===== config.mk =====
export PLATFORM = asap7
export DESIGN_NAME = tinyalu_core_flat
export DESIGN_NICKNAME = d
export VERILOG_FILES = /design/src/rtl/tinyalu_core_if.sv /design/src/rtl/tinyalu_core.sv /design/src/flat_wrapper.sv
export SDC_FILE = /design/constraint.sdc
export NUM_CORES = 1
export LEC_CHECK = 0
export ABC_CLOCK_PERIOD_IN_PS = 1100
export BUFFER_PORTS_ARGS = -buffer_cell BUFx2_ASAP7_75t_R
export CORE_MARGIN = 0.5
export CORE_UTILIZATION = 45
export CORNER = TC
export CTS_CLUSTER_SIZE = 30
export DETAILED_ROUTE_END_ITERATION = 6
export SLEW_MARGIN = 20
export SYNTH_ARGS = -nofsm -noshare
export SYNTH_HDL_FRONTEND = slang
export SYNTH_SLANG_ARGS = --single-unit

===== constraint.sdc =====
# times in ps, capacitances in fF
create_clock -name clk -period 1100 [get_ports clk]
set_clock_uncertainty 20 [all_clocks]
set_input_delay 165 -clock clk [delete_from_list [all_inputs] [get_ports clk]]
set_output_delay 165 -clock clk [all_outputs]
set_load 2 [all_outputs]

===== src/rtl/tinyalu_core_if.sv =====
// tinyalu_core_if: ALU command handshake signal bundle
interface tinyalu_if;
   logic [7:0]  A;
   logic [7:0]  B;
   logic [2:0]  op;
   logic        start;
   logic        done;
   logic [15:0] result;
   modport master (output A, B, op, start, input done, result);
   modport slave  (input A, B, op, start, output done, result);
endinterface


===== src/rtl/tinyalu_core.sv =====
// tinyalu_core: responder ALU executing add/and/xor in one cycle and mul over MUL_LATENCY edges
module tinyalu_core #(
   parameter int MUL_LATENCY = 3
) (
   input  logic     clk,
   input  logic     reset_n,
   tinyalu_if.slave bus
);
   localparam int CW = $clog2(MUL_LATENCY + 1);
   typedef enum logic [2:0] {IDLE, EXEC, MUL, DONE, WAIT_RELEASE} state_t;
   state_t          st;
   logic [CW-1:0]   cnt;
   logic [7:0]      a_q, b_q;
   logic [2:0]      op_q;
   logic [15:0]     res_next;
   // result of the captured command; anything that is not add/and/xor here must be mul
   always_comb begin
      res_next = op_q == 3'b001 ? 16'(a_q) + 16'(b_q) :
                 op_q == 3'b010 ? {8'h00, a_q & b_q} :
                 op_q == 3'b011 ? {8'h00, a_q ^ b_q} :
                                  16'(a_q) * 16'(b_q);
   end
   // command FSM: capture in IDLE only, registered done pulse and result
   always_ff @(posedge clk or negedge reset_n) begin
      if (!reset_n) begin
         st         <= IDLE;
         cnt        <= '0;
         a_q        <= '0;
         b_q        <= '0;
         op_q       <= '0;
         bus.done   <= 1'b0;
         bus.result <= '0;
      end else begin
         bus.done <= 1'b0;
         case (st)
            IDLE: if (bus.start && bus.op inside {3'b001, 3'b010, 3'b011, 3'b100}) begin
               a_q  <= bus.A;
               b_q  <= bus.B;
               op_q <= bus.op;
               cnt  <= CW'(MUL_LATENCY);
               st   <= bus.op == 3'b100 ? MUL : EXEC;
            end
            EXEC: begin
               bus.result <= res_next;
               bus.done   <= 1'b1;
               st         <= DONE;
            end
            MUL: begin
               cnt <= cnt - 1'b1;
               if (cnt == CW'(1)) begin
                  bus.result <= res_next;
                  bus.done   <= 1'b1;
                  st         <= DONE;
               end
            end
            DONE:         st <= bus.start ? WAIT_RELEASE : IDLE;
            WAIT_RELEASE: if (!bus.start) st <= IDLE;
            default:      st <= IDLE;
         endcase
      end
   end
endmodule


===== src/flat_wrapper.sv =====
// flat-port wrapper written by rule: the top's interface ports become plain ports
module tinyalu_core_flat 
#(
   parameter int MUL_LATENCY = 3
)
  (clk, reset_n, bus_A, bus_B, bus_op, bus_start, bus_done, bus_result);
  tinyalu_if bus_i ();
  input  logic clk;
  input  logic reset_n;
  input wire logic [$bits(bus_i.A)-1:0] bus_A;
  input wire logic [$bits(bus_i.B)-1:0] bus_B;
  input wire logic [$bits(bus_i.op)-1:0] bus_op;
  input wire logic [$bits(bus_i.start)-1:0] bus_start;
  output wire logic [$bits(bus_i.done)-1:0] bus_done;
  output wire logic [$bits(bus_i.result)-1:0] bus_result;
  assign bus_i.A = bus_A;
  assign bus_i.B = bus_B;
  assign bus_i.op = bus_op;
  assign bus_i.start = bus_start;
  assign bus_done = bus_i.done;
  assign bus_result = bus_i.result;
  tinyalu_core #(.MUL_LATENCY(MUL_LATENCY)) u_core (.clk(clk), .reset_n(reset_n), .bus(bus_i));
endmodule

# After elaboration in Yosys (flattened, before gate mapping)
# Index checks and enable logic that the tools add are counted.
[word_totals]
word_cells = 51
register_bits = 41
output_inout_bits = 17
input_bits = 22
[op_classes]
eq_ne = 15
muxes = 15
bitwise_logic = 2
n_addsub = 2
multipliers = 1
n_reduce_logical = 9
[ops]
columns = ["operator", "count"]
rows = [
  ["$mux W16", 4],
  ["$pmux W16 S2", 1],
  ["$eq A3 B2 Y1 const B", 6],
  ["$mul A8 B8 Y16", 1],
  ["$pmux W3 S5", 1],
  ["$mux W3", 4],
  ["$add A8 B8 Y9", 1],
  ["$eq A3 B1 Y1 const B", 3],
  ["$and A8 B8 Y8", 1],
  ["$xor A8 B8 Y8", 1],
  ["$eq A3 B3 Y1 const B", 2],
  ["$reduce_and A2 Y1", 3],
  ["$mux W2", 2],
  ["$ne A2 B1 Y1 const B", 2],
  ["$pmux W2 S2", 1],
  ["$reduce_bool A2 Y1", 2],
  ["$reduce_bool A4 Y1", 1],
  ["$logic_not A3 Y1", 1],
  ["$reduce_and A3 Y1", 1],
  ["$eq A2 B1 Y1 const B", 1],
  ["$ne A2 B2 Y1 const B", 1],
  ["$pmux W1 S2", 1],
  ["$sub A2 B1 Y2 const B", 1],
  ["$logic_and A1 B1 Y1", 1],
  ["$mux W1", 1],
]

# Longest topological paths before layout
# Gate-level depths: netlist of run 1.
[depth]
word_depth = 6
depth_mapped = 20

# Least setup slack after synthesis of run 1
# Ideal clock, no wire load.
[synth_timing]
path_kind = "flip-flop to flip-flop"
from = "register u_core.b_q[3]"
to = "register u_core.bus.result[13] (netlist name)"
t_arrival_ps = 631.5
path_stages_with_launch = 21
setup_time_ps = 27.0
setup_slack_ps = 421.6
cell_sequence = "DFFASRHQNx1 > BUFx2 > NOR2x1 > NAND2x1 > INVx1 > FAx1 > XOR2x2 > FAx1 > INVx1 > FAx1 > INVx1 > FAx1 > INVx1 > FAx1 > MAJx2 > MAJx2 > MAJx2 > OAI22x1 > NAND3x1 > XNOR2x2 > OAI22x1"
[synth_between]
elab_chain_cells = 6
[synth_rtl]
columns = ["item", "line_no", "text"]
rows = [
  ["from (decl)", "tinyalu_core.sv:13", "logic [7:0] a_q, b_q;"],
  ["from (signal assigned)", "tinyalu_core.sv:38", "b_q <= bus.B;"],
  ["$mul A8 B8 Y16 *", "tinyalu_core.sv:21", "16'(a_q) * 16'(b_q);"],
  ["$mux W16 *", "tinyalu_core.sv:20", "op_q == 3'b011 ? {8'h00, a_q ^ b_q} :"],
  ["$mux W16 *", "tinyalu_core.sv:19", "op_q == 3'b010 ? {8'h00, a_q & b_q} :"],
  ["$mux W16 *", "tinyalu_core.sv:18", "res_next = op_q == 3'b001 ? 16'(a_q) + 16'(b_q) :"],
  ["$mux W16", "tinyalu_core.sv:50", "if (cnt == CW'(1)) begin"],
  ["$pmux W16 S2 *", "tinyalu_core.sv:35", "case (st)"],
]
# Every way passes the cells marked *; elsewhere a longest branch is shown, timed or not. The select of a mux whose other input is x is not followed.
# A chain may end at the register's enable or synchronous reset.

# Worst setup path after layout of run 1
[layout_timing]
from = "register u_core.b_q[3]"
to = "register u_core.bus.result[13] (netlist name)"
[layout_between]
elab_chain_cells = 6
[layout_rtl]
columns = ["item", "line_no"]
rows = [
  ["$mul A8 B8 Y16 *", "tinyalu_core.sv:21"],
  ["$mux W16 *", "tinyalu_core.sv:20"],
  ["$mux W16 *", "tinyalu_core.sv:19"],
  ["$mux W16 *", "tinyalu_core.sv:18"],
  ["$mux W16", "tinyalu_core.sv:50"],
  ["$pmux W16 S2 *", "tinyalu_core.sv:35"],
]
# Marked as above.

==> summary.txt, run 1 <==
Route
  • Drt via density: 6.43
  • Antenna-violating nets left: 0
  • Drt first pass iters: 4
  • Initial DRC count: 142
  • Vias: 4,277
  • Drt drc: 0
  • Routed wire length: 1.14 mm
  • Per-cell routed wire length: 1.72 um

Status
  • Outcome: complete, no violations

Timing
  • RSZ-0062 raised after global routing: no
  • Fmax: 1.38 GHz
  • Headroom to the max-slew limit: 38.0%
  • Pins Over Slew Limit: 0
  • Worst setup margin: 377 ps
  • Worst-margin pin slew: 198 ps
  • Final worst path period share: 65.7%
  • Final Hold Viols: 0
  • # setup viols final: 0
  • Fin Setup TNS: 0 ps
  • Minimum clock period: 723 ps

Worst setup path
  • Setup CP Type: flop to flop
  • WP data required: 1118 ps
  • CP Launch Type: flop
  • Critical Path End Type: flop
  • CP max FO: 13
  • WP data arrival: 740 ps

Finish
  • Share of layout cells above drive strength 1: 30.3%
  • Seq. cell area: 15.5 um2
  • Cell area after layout: 70.9 um2
  • Final nets: 635
  • Area Growth Syn to Fin: 7.55%
  • Ant. Diodes: 0
  • Multi-input gate area: 43.4 um2
  • Fillers: 804

Yosys
  • Synth warn: 1
  • Yosys cell types: 39
  • Syn avg cell area: 0.126 um2
  • Sequential-to-total area share from yosys stat: 23.6%
  • Syn Inst Count: 523
  • FF+latch count, synth: 41
  • Area leader, netlist: DFFASRHQNx1
  • Ys async rst share: 100%
  • Synth top area share: 23.6%
  • Predominant post-synthesis flop cell: DFFASRHQNx1
  • Post-synth design cell area: 65.9 um2
  • Synth top area cells: DFFASRHQNx1 (24%), FAx1 (11%), NOR2x1 (10%)

Floorplanning
  • Ports: 39
  • Initial Utilization: 46.1%
  • Site row count: 44
  • Die width: 13.1 um
  • Die area: 172 um2
  • Die Ht: 13.1 um
  • CORE AREA: 143 um2

Global route
  • Congestion Overflow GR: 0
  • Largest net degree at the start of global routing: 42
  • Overall Global Routing Usage: 8.83%
  • Vias in the first global route: 3,904
  • First-pass GRT wire length: 1.90 mm

Placement
  • Post-DP HPWL: 928 um
  • PortBufs: 38
  • Routability cong.: 0.584
  • Placed cell areas: 70.1 um2
  • DP Worst Slack: 381 ps

Hold path
  • HP Class: flop to flop

Clock tree
  • CTS resizes: 0
  • CTS clk-pin slew, worst paths: 27 ps
  • Clock sinks: 41
  • Setup Fix Bufs, Post-CTS: 0
  • Worst-case clock buffer depth: 2
  • Total number of H-tree levels: 2
  • Clock root buffer: BUFx4
  • Hold Buf Count CTS: 0
  • Worst skew pair latency: 59 ps
  • CTS tree: built
  • Number of clock buffers inserted by TritonCTS: 5

Run
  • Max_cap viols: 0
[stage by stage]
step,hold slack (ps),instances,utilization [%]
floorplan,34.8,563,-
global placement,36.6,657,49.0
detailed placement,37.3,657,49.0
CTS,36.2,665,49.5
global route,38.0,665,49.5
finish,35.6,665,49.5
[flip-flops by register name, summed over array words and instances, names as in the netlist]
| signal | count |
|---|---|
| u_core.bus.done | 1 |
| u_core.st | 3 |
| u_core.b_q | 8 |
| u_core.op_q | 3 |
| u_core.bus.result | 16 |
| u_core.a_q | 8 |
| u_core.cnt | 2 |
[worst max-delay path, stage by stage (launching register included)]
cell and delay [ps]:
DFFASRHQNx1 119, NOR2x1 43, NAND2x1 22, INVx1 16, FAx1 66, XOR2x2 48, FAx1 36, INVx1 18
FAx1 24, INVx1 17, FAx1 32, INVx1 20, FAx1 36, MAJx2 37, MAJx2 27, MAJx2 28
OAI22x1 15, NAND3x1 20, XNOR2x2 40, OAI22x1 14
[final cells by class]
class	instances	share of cell area, %
Multi-Input combinational cell	357	61.2
Sequential cell	41	21.9
Inverter	92	5.70
Timing Repair Buffer	38	3.91
Tap cell	88	3.62
Tie cell	41	2.53
Clock buffer	5	0.720
Clock inverter	3	0.370
[routing by layer]
metal  track usage (%)  wire length (um)
M2                23.2               487
M3                16.6               542
M4                2.15               102
M5                1.20                10
M6                   0                 0
M7                   0                 0
[path summary, 6_finish.rpt]
check / start / to / slack [ps] / cells after the start
max: u_core.b_q[3] / u_core.bus.result[13] / 377 / 19
min: u_core.bus.result[5] / u_core.bus.result[5] / 36 / 1
max reg2reg: u_core.b_q[3] / u_core.bus.result[13] / 377 / 19
min reg2reg: u_core.bus.result[5] / u_core.bus.result[5] / 36 / 1
max in group asynchronous: reset_n / u_core.a_q[7] / 901 / 1
min in group asynchronous: reset_n / u_core.bus.result[15] / 108 / 1
[kinds of logic after synthesis]
group	Yosys count	share of synthesized area (%)
compound gates	89	15.0
xor+xnor	57	14.0
fa+ha+maj	59	15.8
buf+inv	124	10.5
flops	41	23.6
other cells	1	0.0664
simple gates	152	21.0
[layout by cell type (no fill, tap or decap), types with 3 or more instances in the layout]
cell	instances
AO22x1	3
OR2x2	12
AND3x1	8
TIEHIx1	41
BUFx4	5
INVx1	91
AND4x1	3
AO221x1	4
AND2x2	20
OAI21x1	4
NAND2x1	14
OR3x1	11
NOR3x1	4
NOR2x1	75
XNOR2x1	6
MAJx2	22
FAx1	37
OA21x2	7
AOI21x1	3
DFFASRHQNx1	41
OA211x2	13
XOR2x2	11
XNOR2x2	40
AO21x1	39
BUFx2	38
OAI22x1	8
[cells in the mapped netlist, drive strengths merged, types with 11 or more instances]
master     number
AND2           20
AO21           39
BUF            32
DFFASRHQN      41
FA             37
INV            92
MAJ            22
NAND2          14
NOR2           75
OA211          13
OR2            12
OR3            11
XNOR2          46
XOR2           11
Power of run 1 is left out: the tool's default activity adds up to more than one toggle a clock period on the data nets, which glitch-free logic cannot reach.
==> run 2, diff against run 1 <==
--- a/config.mk
+++ b/config.mk
@@ -5,13 +5,14 @@
 export SDC_FILE = /design/constraint.sdc
 export NUM_CORES = 1
 export LEC_CHECK = 0
-export ABC_CLOCK_PERIOD_IN_PS = 1100
+export ABC_CLOCK_PERIOD_IN_PS = 610
 export BUFFER_PORTS_ARGS = -buffer_cell BUFx2_ASAP7_75t_R
 export CORE_MARGIN = 0.5
 export CORE_UTILIZATION = 45
 export CORNER = TC
 export CTS_CLUSTER_SIZE = 30
 export DETAILED_ROUTE_END_ITERATION = 6
+export PLACE_DENSITY = 0.67
 export SLEW_MARGIN = 20
 export SYNTH_ARGS = -nofsm -noshare
 export SYNTH_HDL_FRONTEND = slang
==> constraint.sdc (replaced) <==
# times in ps, capacitances in fF
create_clock -name clk -period 610 [get_ports clk]
set_clock_uncertainty 20 [all_clocks]
set_input_delay 91.5 -clock clk [delete_from_list [all_inputs] [get_ports clk]]
set_output_delay 91.5 -clock clk [all_outputs]
set_load 2 [all_outputs]
==> run 2 against run 1 <==
Effect of this change: the run now ends with setup timing unresolved; flip-flop and latch count stayed put; first-iteration DRC count is 24% lower; final area is 12% higher; global-route usage is 0.91 points higher; sequential share of layout area is 2.3 points lower; core utilization is 5.8 points higher; wire length is 9.6% higher; via count is 10% higher; setup slack worse by 410 ps; die area stayed put; hold slack worse by 8.6 ps; critical path depth is 1 higher; largest cell class unchanged.
==> summary.txt, run 2 (synthesized netlist as in run 1, its figures left out) <==
Finish
  • Ant. Diodes: 0
  • Share of layout cells above drive strength 1: 40.2%
  • Finished Layout Cells: 750
  • Largest register FFs: 16
  • Utilization after layout: 55.4%
  • Top flop regs: u_core.bus.result: 16 flops, u_core.a_q: 8 flops, u_core.b_q: 8 flops
  • Most frequent cells in the layout: INVx1 (90), BUFx3 (75), NOR2x1 (70), DFFASRHQNx1 (41), TIEHIx1 (41)
  • Final nets: 720
  • Most common cell after layout, fill and taps aside: INVx1
  • Area Growth Syn to Fin: 20.2%
  • Reg with most FFs: u_core.bus.result

Timing
  • # setup viols final: 7
  • Minimum clock period: 644 ps
  • Fmax: 1.55 GHz
  • Worst setup margin: -34.5 ps
  • Headroom to the max-slew limit: 42.0%
  • Pins Over Slew Limit: 0
  • Final worst path period share: 106%
  • RSZ-0062 raised after global routing: yes
  • WHS: 27.0 ps
  • Final Hold Viols: 0
  • Worst-margin pin slew: 186 ps

Worst setup path
  • Critical Path End Type: flop
  • CP max FO: 5
  • Slowest cell on crit path: DFFASRHQNx1
  • Slowest cell delay on critical path: 69 ps
  • CP Launch Type: flop
  • WP data arrival: 664 ps
  • Crit path top cell by count: FAx1
  • CP cell instances: BUFx6f > NOR2x2 > NAND2x1 > INVx1 > FAx1 > XOR2x2 > FAx1 > INVx1 > FAx1 > INVx1 > FAx1 > INVx1 > FAx1 > MAJx2 > MAJx2 > MAJx2 > OAI22x1 > NAND3x1 > XNOR2x2 > OAI22x1
  • Setup CP Type: flop to flop
  • WP data required: 629 ps

Status
  • Outcome: complete, but fails checks
  • Failing checks: setup timing

Route
  • Drt drc: 0
  • WL M2: 490 um
  • Initial DRC count: 108
  • M4 routed WL: 97 um
  • Drt via density: 6.29
  • Drt first pass iters: 3
  • Routed wire length: 1.25 mm
  • Vias: 4,717
  • Per-cell routed wire length: 1.67 um
  • Antenna-violating nets left: 0
  • Routed wl M3: 653 um

Floorplanning
  • CORE AREA: 143 um2
  • Die Ht: 13.1 um
  • Die width: 13.1 um
  • Die area: 172 um2
  • Initial Utilization: 46.1%
  • Ports: 39
  • Site row count: 44

Global route
  • Vias in the first global route: 4,532
  • First-pass GRT wire length: 2.11 mm
  • Congestion Overflow GR: 0
  • Largest net degree at the start of global routing: 42
  • Overall Global Routing Usage: 9.73%

Clock tree
  • Hold Buf Count CTS: 0
  • Worst skew pair latency: 61 ps
  • Worst-case clock buffer depth: 2
  • Number of clock buffers inserted by TritonCTS: 5
  • Clock sinks: 41
  • CTS clk-pin slew, worst paths: 29 ps
  • Total number of H-tree levels: 2
  • Clock root buffer: BUFx4
  • CTS tree: built

Run
  • Max_cap viols: 0

Placement
  • Cells after DPL: 717
  • PortBufs: 38
  • Post-DP HPWL: 1.03 mm
  • Routability cong.: 0.580
  • DP Worst Slack: -50.1 ps

Hold path
  • HP Class: input port to flop
==> run 2: timing repair <==
action / CTS / global route
setup buffers: 20 / 6
gates resized for setup: 6 / 1
gates cloned: 0 / 0
setup endpoints to repair: 7 / 9
pin swaps: 32 / 26
==> run 2: cell type report <==
class | instances | area [um2]
clock inverters | 3 | 0.262
inverters | 92 | 4.05
multi-input cells | 357 | 43.7
flip-flops and latches | 41 | 15.5
tie cells | 41 | 1.79
clock buffers | 5 | 0.510
fillers | 755 | 63.9
well taps | 88 | 2.57
repair buffers | 123 | 10.8
==> run 2: metal layers <==
metal,track usage [%],vias to the layer above
M7,0,-
M6,0,0
M5,1.17,2
M4,2.05,17
M3,20.2,215
M2,23.7,2692
M1,-,1791
==> run 2: path summary, 6_finish.rpt <==
check                                           from                     to  slack [ps]  cells past startpoint
worst max-delay path                   u_core.b_q[3]  u_core.bus.result[13]         -34                     20
worst min-delay path                        bus_A[5]          u_core.a_q[5]          27                      2
worst max register to register         u_core.b_q[3]  u_core.bus.result[13]         -34                     20
worst min register to register  u_core.bus.result[5]   u_core.bus.result[5]          35                      1
max in group asynchronous                    reset_n          u_core.b_q[5]         491                      1
min in group asynchronous                    reset_n   u_core.bus.result[1]          39                      1
==> run 2: per-stage QoR <==
stage / TNS (ps) / area [um2]
floorplan: -128 / 67.8
global placement: -143 / 75.8
detailed placement: -232 / 75.8
CTS: -81.7 / 78.6
global route: -359 / 79.2
finish: -136 / 79.2
==> run 2: worst max-delay path: cells and delay by family, from the launching register on <==
family,cells,cell delay (ps)
flops,1,69
buf+inv,5,99
fa+ha+maj,8,273
simple gates,3,42
compound gates,2,28
xor+xnor,2,89
Power of run 2 is left out for the same reason.
